### src/rtl/alu_bit_slice.sv
`default_nettype none
// ============================================================================
// Module   : alu_bit_slice
// Purpose  : Parameterised ripple ALU slice with OR / AND / ADD and a fourth
//            operation chosen at build time. Combinational result/cout feed
//            the datapath directly; a registered copy plus a zero flag feed
//            the next pipeline stage. WIDTH=1 is the single-bit slice that
//            is cascaded through cin/cout in the CPU datapath.
//
// Build macro:
//   ALU_SUB_EN  defined   -> op 2'b11 = subtract-with-carry (a + ~b + cin)
//               undefined -> op 2'b11 = XOR (a ^ b), cout = 0
//
// Ports:
//   clk       in   1      clock (registered outputs only)
//   rst_n     in   1      asynchronous active-low reset
//   a         in   WIDTH  operand A
//   b         in   WIDTH  operand B
//   cin       in   1      carry-in, used by arithmetic ops only
//   op        in   2      00 OR, 01 AND, 10 ADD, 11 SUB/XOR
//   result    out  WIDTH  combinational result
//   cout      out  1      combinational carry-out
//   result_q  out  WIDTH  registered result
//   cout_q    out  1      registered carry-out
//   zero_q    out  1      registered (result == 0)
//
// Revision : 1.0  initial release
// ============================================================================
module alu_bit_slice #(
    parameter int WIDTH = 1
) (
    input  logic             clk,
    input  logic             rst_n,
    input  logic [WIDTH-1:0] a,
    input  logic [WIDTH-1:0] b,
    input  logic             cin,
    input  logic [1:0]       op,
    output logic [WIDTH-1:0] result,
    output logic             cout,
    output logic [WIDTH-1:0] result_q,
    output logic             cout_q,
    output logic             zero_q
);

    localparam logic [1:0] c_OP_OR  = 2'b00;
    localparam logic [1:0] c_OP_AND = 2'b01;
    localparam logic [1:0] c_OP_ADD = 2'b10;
    localparam logic [1:0] c_OP_ALT = 2'b11;

    logic [WIDTH-1:0] w_b_eff;
    logic [WIDTH:0]   w_sum;

    // A single adder serves both ADD and SUB; subtraction just inverts b.
    // The caller supplies cin=1 to complete the two's-complement negate,
    // which lets cin chain across slices as an inverted borrow.
`ifdef ALU_SUB_EN
    assign w_b_eff = (op == c_OP_ALT) ? ~b : b;
`else
    assign w_b_eff = b;
`endif

    assign w_sum = {1'b0, a} + {1'b0, w_b_eff} + {{WIDTH{1'b0}}, cin};

    always_comb begin
        result = '0;
        cout   = 1'b0;
        case (op)
            c_OP_OR:  result = a | b;
            c_OP_AND: result = a & b;
            c_OP_ADD: {cout, result} = w_sum;
`ifdef ALU_SUB_EN
            c_OP_ALT: {cout, result} = w_sum;
`else
            c_OP_ALT: result = a ^ b;
`endif
            default: begin
                result = '0;
                cout   = 1'b0;
            end
        endcase
    end

    // Reset value of zero_q is 1 so it stays consistent with result_q = 0.
    always_ff @(posedge clk or negedge rst_n) begin
        if (!rst_n) begin
            result_q <= '0;
            cout_q   <= 1'b0;
            zero_q   <= 1'b1;
        end else begin
            result_q <= result;
            cout_q   <= cout;
            zero_q   <= (result == '0);
        end
    end

endmodule
`default_nettype wire

### config.mk
export PLATFORM = asap7
export DESIGN_NAME = alu_bit_slice
export DESIGN_NICKNAME = d
export VERILOG_FILES = /design/src/rtl/alu_bit_slice.sv
export SDC_FILE = /design/constraint.sdc
export NUM_CORES = 1
export LEC_CHECK = 0
export ABC_AREA = 1
export BUFFER_PORTS_ARGS = -buffer_cell BUFx2_ASAP7_75t_R
export CAP_MARGIN = 5
export CELL_PAD_IN_SITES_DETAIL_PLACEMENT = 0
export CELL_PAD_IN_SITES_GLOBAL_PLACEMENT = 1
export CORE_AREA = 1 1 5.1 5.3
export CORNER = WC
export DETAILED_ROUTE_END_ITERATION = 8
export DIE_AREA = 0 0 6.1 6.3
export PLACE_DENSITY_LB_ADDON = 0.25
export RECOVER_POWER = 25
export SLEW_MARGIN = 20
export SYNTH_ARGS = -nofsm -noshare
export SYNTH_HDL_FRONTEND = slang
export SYNTH_SLANG_ARGS = --single-unit
### constraint.sdc
# times in ps, capacitances in fF
create_clock -name clk -period 190 [get_ports clk]
set_input_delay 28.5 -clock clk [delete_from_list [all_inputs] [get_ports clk]]
set_output_delay 28.5 -clock clk [all_outputs]
set_load 2 [all_outputs]
==> out/summary.txt, run 1 <==
Mapped Area - 3.15 um2
die height - 6.30 um
dpl hpwl - 60.7 um
I/O pin cnt - 12
Slew Limit Fails - 0
max-cap violations - 0
I/O Buffers - 11
clk sinks - 3
headroom to the max-slew limit - 0.786
worst setup margin - -66.9 ps
total grt overflow - 0
WL/cell - 0.779 um
Clock H-tree levels - 1
fillers - 90
core footprint - 16.4 um2
row count - 15
n_diodes - 0
Clock Pin Slew Worst Setup and Hold Paths - 14 ps
slowest stage delay, CP - 68 ps
area leader, netlist - DFFASRHQNx1
Post-Route WL - 67 um
Ys Warns - 1
clock buffer count from CTS - 3
critical path startpoint - a
minimum clock period - 257 ps
Seq/Total Area, Yosys - 0.361
Fmax achieved - 3.89 GHz
post-synth top area share - 0.361
gp weighted congestion - 0.482
ordered list of cells on the worst path - BUFx12f > FAx1 > OAI21x1 > NOR2x1 > AOI21x1 > BUFx3
CTS max path bufs - 2
clock root cell - BUFx2
kind of critical path - in -> out
crit path launch type - primary input
Pleak - 70.8 nW
P per Cell Area - 8810 nW/um2
setup TNS - -160 ps
die footprint - 38.4 um2
post-synth cell types - 11
number of setup violations in the final report - 5
Area contributors post-synth - DFFASRHQNx1 (36%), NAND2x1 (11%), OAI21x1 (11%), INVx1 (8.3%), NOR2x1 (8.3%)
M4 Wirelength - 6 um
Area Growth Syn to Fin - 115%
Max stage delay cell, worst path - FAx1
status - finished, violations left
nets@finish - 65
Final Power - 0.0596 mW
# placed instances - 76
RSZ-0062 raised after global routing - yes
CTS tree - done
First-pass DRT Iterations - 1
Final Cycle Share - 1.35
Starting Density - 0.192
Final Hold Viols - 0
Global Route Usage Sum - 0.0266
WL M3 - 41 um
total number of vias - 308
Setup WS pre-CTS - -86.3 ps
layout cell share with drive strength beyond 1 - 0.518
# DRC - 0
post-route insts no fill - 86
Worst Path Max Fanout - 2
FF+latch count, synth - 3
peak supply drop - 0.00241 V
Worst Path Arrival - 228 ps
die width - 6.10 um
antenna viol nets, final - 0
pin count of the biggest net entering global routing - 6
required time of the critical path - 162 ps
first-pass GRT wire length - 122 um
Tightest Pin Transition - 68.5 ps
routed vias/inst - 3.58
Hold Path Class - in -> async
number of global-route vias before repair - 354
Avg Inst Size Synth - 0.121 um2
failing checks - setup timing
Critical Path End Type - output pin
DRT M2 WL - 15 um
Cells after Synth - 26
initial DRC count - 0
==> cell type report <==
cell class	instances	area, um2	share of cell area
inverter	7	0.335	0.0496
timing repair buffer	24	2.36	0.349
multi-input combinational	15	1.63	0.241
tie	3	0.131	0.0194
tap	30	0.875	0.129
sequential	3	1.14	0.168
clock buffer	4	0.292	0.0431
==> cells by family (layout without fill, tap and decap cells) <==
group / after synthesis / in the layout / share of synthesized area
AOI/OAI and AO/OA: 6 / 6 / 0.231
DFF: 3 / 3 / 0.361
other: 1 / 3 / 0.0139
buffers and inverters: 7 / 35 / 0.106
adders and majority gates: 1 / 1 / 0.0648
and+or+nand+nor: 8 / 8 / 0.222
==> synth_stat cells, drive strengths merged <==
master	n
NAND2	4
AOI22	1
DFFASRHQN	3
NOR2	3
AND3	1
OAI21	3
INV	7
FA	1
TIEHI	1
AOI21	2
==> routing by layer <==
layer | share of wire | GRT usage | vias to the layer above
M1 | - | - | 132
M2 | 0.22 | 0.0309 | 149
M3 | 0.61 | 0.0618 | 20
M4 | 0.090 | 0.0115 | 7
M5 | 0.075 | 0.0239 | 0
M6 | 0 | 0 | 0
M7 | 0 | 0 | -
==> flip-flops by register name (all words and copies together) (netlist names) <==
register  cells
zero_q        1
cout_q        1
result_q      1
==> per-stage QoR <==
stage / area (um2) / utilization / hold slack (ps)
finish: 6.77 / 0.412 / 8.77
global route: 6.77 / 0.412 / 8.07
CTS: 6.55 / 0.399 / 10.1
detailed placement: 5.42 / 0.331 / 17.7
global placement: 5.42 / 0.331 / 16.9
floorplan: 3.24 / - / -14.3
==> worst paths after layout <==
check / slack [ps] / cells after the start / to
hold / removal: 9 / 3 / zero_q
setup / recovery: -67 / 6 / result
max in group asynchronous: 145 / 3 / zero_q
min in group clk: 36 / 5 / zero_q
==> power breakdown <==
part           switching (mW)  internal (mW)  total (mW)
Clock                 0.00743         0.0163      0.0238
Combinational         0.00996         0.0125      0.0225
Sequential           0.000365         0.0130      0.0133
Total                  0.0178         0.0418      0.0596
==> cell usage in the layout, fill, tap and decap left out, drive strengths merged <==
cell type  instances
BUF               28
INV                7
NAND2              4
OAI21              3
NOR2               3
DFFASRHQN          3
TIEHI              3
AOI21              2
AOI22              1
AND3               1
FA                 1
==> critical path: cells and delay by family <==
family | cells | cell delay [ps]
fa+ha+maj | 1 | 68
compound gates | 2 | 53
buf+inv | 2 | 52
simple gates | 1 | 26
==> repair_timing <==
action / CTS / global route
endpoints found under the hold margin: 3 / 0
hold buffers: 2 / 0
setup endpoints to repair: 7 / 6
gates resized for setup: 17 / 2
setup buffers: 2 / 2
pin swaps: 4 / 4
Note: power is estimated with default switching activity, not from simulation.
==> inputs of run 2 (changes only) <==
Settings changed: PLACE_DENSITY set to 0.53, PLACE_DENSITY_LB_ADDON 0.25 to not set, TNS_END_PERCENT set to 10.
==> run 2 against run 1 <==
The run still ends with setup timing unresolved. Flip-flop and latch count did not move. Final cell count decreased by 1.2%. Critical path depth unchanged. First-iteration DRC count is 1 higher. Sequential power about the same. Core utilization fell by 0.71 points. Via count up 0.65%. Critical path type unchanged. Largest cell class unchanged. Largest power group unchanged.
==> out/summary.txt, run 2 (synthesized netlist as in run 1, its figures left out) <==
# DRC - 0 (unchanged)
headroom to the max-slew limit - 0.777 (-0.00936)
Clock Pin Slew Worst Setup and Hold Paths - 14 ps (about the same)
Psw - 0.0175 mW (-1.6%)
Area Growth Syn to Fin - 111%
Post-Route WL - 71 um (+6.0%)
post-route insts no fill - 85 (-1.2%)
Critical Path End Type - output pin
gp weighted congestion - 0.457 (-5.1%)
Bufs and invs on worst path - 2 (unchanged)
total grt overflow - 0 (unchanged)
minimum clock period - 259 ps (+1.90 ps)
n_diodes - 0 (unchanged)
worst setup margin - -68.8 ps (-1.90 ps)
total number of vias - 310 (+0.65%)
layout cell share with drive strength beyond 1 - 0.527 (+0.00942)
dpl hpwl - 64.2 um (+5.8%)
row count - 15 (unchanged)
CTS max path bufs - 2 (unchanged)
Worst Path Arrival - 230 ps (+2 ps)
most frequent cells in the layout - BUFx2 (17), BUFx3 (7), INVx1 (5), NAND2x1 (4)
failing checks - setup timing
peak supply drop - 0.00258 V (+6.8%)
WL/cell - 0.835 um (+7.2%)
kind of critical path - in -> out
Final Cycle Share - 1.36 (+0.0100)
Reg power frac - 0.227 (+0.003)
number of global-route vias before repair - 370 (+4.5%)
setup TNS - -179 ps (-19.0 ps)
RSZ-0062 raised after global routing - yes
initial DRC count - 1 (+1)
clock power share - 0.397 (-0.002)
die height - 6.30 um (unchanged)
required time of the critical path - 162 ps (about the same)
Global Route Usage Sum - 0.0281 (+0.00154)
Fmax achieved - 3.86 GHz (-0.74%)
die footprint - 38.4 um2 (unchanged)
Clock H-tree levels - 1 (unchanged)
Int Pwr - 0.0414 mW (-0.94%)
Final Hold Viols - 0 (unchanged)
max-cap violations - 0 (unchanged)
clk sinks - 3 (unchanged)
I/O Buffers - 11 (unchanged)
CTS tree - done
crit path launch type - primary input
Hold Path Class - in -> async
First-pass DRT Iterations - 2 (+1)
Regs by FF count - cout_q x1, result_q x1, zero_q x1
ordered list of cells on the worst path - BUFx12f > FAx1 > OAI21x1 > NOR2x1 > AOI21x1 > BUFx3
Comb power frac - 0.376 (about the same)
I/O pin cnt - 12 (unchanged)
sw frac - 0.297 (-0.00138)
Max stage delay cell, worst path - FAx1
commonest non-fill, non-tap cell in the layout - BUFx2
nets@finish - 64 (-1.5%)
routed vias/inst - 3.65 (+1.8%)
fillers - 101 (+12%)
number of setup violations in the final report - 6 (+1)
die width - 6.10 um (unchanged)
core footprint - 16.4 um2 (unchanged)
CP delay by family, top - adder cells
antenna viol nets, final - 0 (unchanged)
Pleak - 68.1 nW (-3.8%)
Fin Hold WS - 9.39 ps (+0.617 ps)
clock buffer count from CTS - 3 (unchanged)
# placed instances - 77 (+1.3%)
Slew Limit Fails - 0 (unchanged)
Starting Density - 0.192 (unchanged)
pin count of the biggest net entering global routing - 6 (unchanged)
Worst Path Max Fanout - 2 (unchanged)
Setup WS pre-CTS - -87.8 ps (-1.56 ps)
first-pass GRT wire length - 136 um (+11%)
status - finished, violations left
slowest stage delay, CP - 70 ps (+2 ps)
Tightest Pin Transition - 71.5 ps (+3.00 ps)
clock root cell - BUFx2
P per Cell Area - 8860 nW/um2 (+0.60%)
[run 2: cell count changes in the layout (fill, tap and decap cells not counted), sizes merged]
cell,previous run,this run
BUF,28,27
[run 2: metrics by stage]
step / power (mW) / instance area, um2 / utilization
after CTS: 0.0589 / 6.56 / 0.400
final: 0.0589 / 6.65 / 0.405
after global routing: 0.0613 / 6.65 / 0.405
after global placement: 0.0308 / 5.50 / 0.335
after detailed placement: 0.0311 / 5.50 / 0.335
after floorplan: 0.0218 / 3.24 / -
[run 2: final timing paths]
check	start	to	slack, ps	cells after the start
setup / recovery	a	result	-69	6
hold / removal	rst_n	zero_q	9	3
max in group asynchronous	rst_n	zero_q	145	3
min in group clk	op[0]	cout_q	33	3
[run 2: cell type report]
cell class	count	area (um2)	area share
Sequential cell	3	1.14	0.171
Tie cell	3	0.131	0.0197
Inverter	7	0.350	0.0526
Multi-Input combinational cell	15	1.63	0.246
Clock buffer	4	0.292	0.0439
Tap cell	30	0.875	0.132
Timing Repair Buffer	23	2.23	0.336
[run 2: repair_timing]
item / CTS / global route
setup endpoints to repair: 7 / 7
pin swaps: 4 / 4
gates resized for setup: 18 / 1
hold buffers: 2 / 0
setup buffers: 1 / 1
hold endpoints to repair: 3 / 0
[run 2: layer usage]
metal,vias to the layer above,GRT usage,wire length [um]
M6,0,0,0
M4,9,0.00459,1
M1,130,-,-
M5,0,0.0196,6
M3,14,0.0683,42
M2,157,0.0412,20
M7,-,0,0
[run 2: power by group through the flow]
stage / registers (mW) / clock network, mW / logic [mW]
2_1_floorplan: 0.0135 / 0 / 0.00832
3_3_place_gp: 0.0135 / 0 / 0.0173
3_5_place_dp: 0.0135 / 0 / 0.0176
4_1_cts: 0.0133 / 0.0236 / 0.0220
5_1_grt: 0.0134 / 0.0243 / 0.0236
6_report: 0.0134 / 0.0234 / 0.0222
==> inputs of run 3 (changes only) <==
Settings changed: ABC_AREA 1 to not set, PLACE_DENSITY 0.53 to 0.48.
==> run 3 against run 2 <==
The flow still finishes with violations (setup timing). Final area fell by 16%. Combinational power is 21% lower. Core utilization fell by 6.4 points. Clock-buffer cell count is the same. Critical path depth shrank 1. Area after synthesis shrank 18%. Wire length down 27%. Maximum frequency grew 5.8%. Clock power about the same. Flip-flop and latch count is the same. Non-clock buffer count down 6. Sequential share of layout area increased by 3.2 points. Largest power group unchanged. Highest routed layer unchanged.
==> out/summary.txt, run 3 <==
Seq/Total Area, Yosys - 0.441 (+0.0796)
post-synth top area share - 0.441 (+0.0796)
First-pass DRT Iterations - 2 (unchanged)
status - finished, violations left
number of setup violations in the final report - 5 (-1)
clock root cell - BUFx2
I/O Buffers - 11 (unchanged)
M4 Wirelength - 7 um (+600%)
critical path startpoint - a
Regs by FF count - cout_q x1, result_q x1, zero_q x1
Final Hold Viols - 0 (unchanged)
antenna viol nets, final - 0 (unchanged)
CTS tree - done
clock buffer count from CTS - 3 (unchanged)
Slew Limit Fails - 0 (unchanged)
crit path launch type - primary input
Bufs and invs on worst path - 2 (unchanged)
Area Growth Syn to Fin - 117%
I/O pin cnt - 12 (unchanged)
routed vias/inst - 3.38 (-7.2%)
Ys Warns - 1 (unchanged)
Worst Path Max Fanout - 2 (unchanged)
Tightest Pin Transition - 54.9 ps (-16.6 ps)
headroom to the max-slew limit - 0.829 (+0.0520)
CTS max path bufs - 2 (unchanged)
peak supply drop - 0.00293 V (+14%)
Starting Density - 0.157 (-0.0346)
Global Route Usage Sum - 0.0217 (-0.00636)
Setup WS pre-CTS - -71.9 ps (+15.9 ps)
n_diodes - 0 (unchanged)
total grt overflow - 0 (unchanged)
Clock H-tree levels - 1 (unchanged)
DRT M2 WL - 14 um (-30%)
slowest stage delay, CP - 58 ps (-13 ps)
fillers - 88 (-13%)
Final Power - 0.0543 mW (-7.8%)
gp weighted congestion - 0.475 (+3.8%)
initial DRC count - 4 (+3)
worst setup margin - -54.7 ps (+14.1 ps)
ys async rst share - 1.00 (unchanged)
core footprint - 16.4 um2 (unchanged)
dpl hpwl - 48.2 um (-25%)
top_reg_cell synth - DFFASRHQNx1
first-pass GRT wire length - 103 um (-24%)
Worst setup endpoint - result
Crit. path cell count - 5 (-1)
Cells after Synth - 20 (-23%)
Worst Path Arrival - 216 ps (-14 ps)
commonest non-fill, non-tap cell in the layout - BUFx2
required time of the critical path - 162 ps (about the same)
clk sinks - 3 (unchanged)
pin count of the biggest net entering global routing - 5 (-1)
Avg Inst Size Synth - 0.129 um2 (+6.6%)
most frequent cell after synthesis - INVx1
number of global-route vias before repair - 285 (-23%)
Mapped Area - 2.58 um2 (-18%)
WL/cell - 0.712 um (-15%)
WL M3 - 27 um (-36%)
FF+latch count, synth - 3 (unchanged)
Hold Path Class - in -> async
most frequent cells in the layout - BUFx2 (13), INVx1 (8), BUFx3 (5)
clock power share - 0.428 (+0.031)
Final Cycle Share - 1.29 (-0.0743)
Area contributors post-synth - DFFASRHQNx1 (44%), INVx1 (14%), AND3x1 (10%), AOI221x1 (7.9%), FAx1 (7.9%)
Reg power frac - 0.248 (+0.021)
Post-Route WL - 52 um (-27%)
Max stage delay cell, worst path - FAx1
Int Pwr - 0.0399 mW (-3.6%)
Psw - 0.0144 mW (-18%)
CP delay by family, top - compound AO/OA/AOI/OAI gates
P per Cell Area - 9700 nW/um2 (+9.5%)
die height - 6.30 um (unchanged)
minimum clock period - 245 ps (-14.1 ps)
Clock Pin Slew Worst Setup and Hold Paths - 14 ps (about the same)
die width - 6.10 um (unchanged)
die footprint - 38.4 um2 (unchanged)
RSZ-0062 raised after global routing - yes
Critical Path End Type - output pin
post-synth cell types - 9 (-2)
Fmax achieved - 4.09 GHz (+5.8%)
kind of critical path - in -> out
failing checks - setup timing
# DRC - 0 (unchanged)
total number of vias - 247 (-20%)
Synth top cells by count - INVx1 (8), AND3x1 (3), DFFASRHQNx1 (3)
nets@finish - 52 (-19%)
area leader, netlist - DFFASRHQNx1
Pleak - 54.3 nW (-20%)
max-cap violations - 0 (unchanged)
sw frac - 0.264 (-0.0322)
layout cell share with drive strength beyond 1 - 0.535 (+0.00761)
row count - 15 (unchanged)
Fin Hold WS - 10.1 ps (+0.721 ps)
Comb power frac - 0.325 (-0.051)
ordered list of cells on the worst path - BUFx12f > FAx1 > AO21x1 > AOI221x1 > BUFx3
run 3: metrics by stage:
| step | std cells | utilization | TNS [ps] | instance area, um2 |
|---|---|---|---|---|
| 3_3_place_gp | 66 | 0.278 | -168 | 4.56 |
| 4_1_cts | 73 | 0.341 | -119 | 5.60 |
| 6_report | 73 | 0.341 | -111 | 5.60 |
| 2_1_floorplan | 22 | - | -23.2 | 2.67 |
| 3_5_place_dp | 66 | 0.278 | -184 | 4.56 |
| 5_1_grt | 73 | 0.341 | -161 | 5.60 |
run 3: power by group through the flow:
stage,Combinational [mW],Sequential (mW),Clock (mW)
global route,0.0185,0.0135,0.0245
detailed placement,0.0137,0.0136,0
CTS,0.0178,0.0135,0.0237
global placement,0.0135,0.0136,0
finish,0.0176,0.0135,0.0232
floorplan,0.00701,0.0136,0
run 3: final cells by class:
cell class | count | area [um2] | share of cell area
Timing Repair Buffer | 17 | 1.76 | 0.315
Inverter | 8 | 0.350 | 0.0625
Tap cell | 30 | 0.875 | 0.156
Multi-Input combinational cell | 8 | 1.05 | 0.188
Tie cell | 3 | 0.131 | 0.0234
Clock buffer | 4 | 0.292 | 0.0521
Sequential cell | 3 | 1.14 | 0.203
run 3: what timing repair did:
item,in CTS,in global routing
setup buffers,1,0
pin swaps,3,0
resized for setup,16,0
hold buffers,2,0
setup endpoints to repair,5,6
endpoints found under the hold margin,3,0
run 3: worst min path at each step:
stage / start / to / slack [ps] / cells after the start
2_1_floorplan: rst_n / zero_q / -14 / 0
3_3_place_gp: rst_n / zero_q / 18 / 1
3_5_place_dp: rst_n / zero_q / 19 / 1
4_1_cts: rst_n / zero_q / 12 / 3
5_1_grt: rst_n / zero_q / 13 / 3
6_report: rst_n / zero_q / 10 / 3
run 3: cell families after synthesis:
logic type,after synthesis,synth area share
other,1,0.0169
adders and majority gates,2,0.130
and+or+nand+nor,3,0.102
AOI/OAI and AO/OA,3,0.175
DFF,3,0.441
buffers and inverters,8,0.136
run 3: routing by layer:
metal | vias to the layer above | share of wire | global-route usage
M4 | 5 | 0.13 | 0.0126
M7 | - | 0 | 0
M2 | 126 | 0.27 | 0.0318
M6 | 0 | 0 | 0
M5 | 0 | 0.038 | 0.0163
M3 | 14 | 0.52 | 0.0456
M1 | 102 | - | -
run 3: worst min-delay path: cells and delay by family:
| kind | cells | cell delay (ps) |
|---|---|---|
| buf+inv | 3 | 71 |
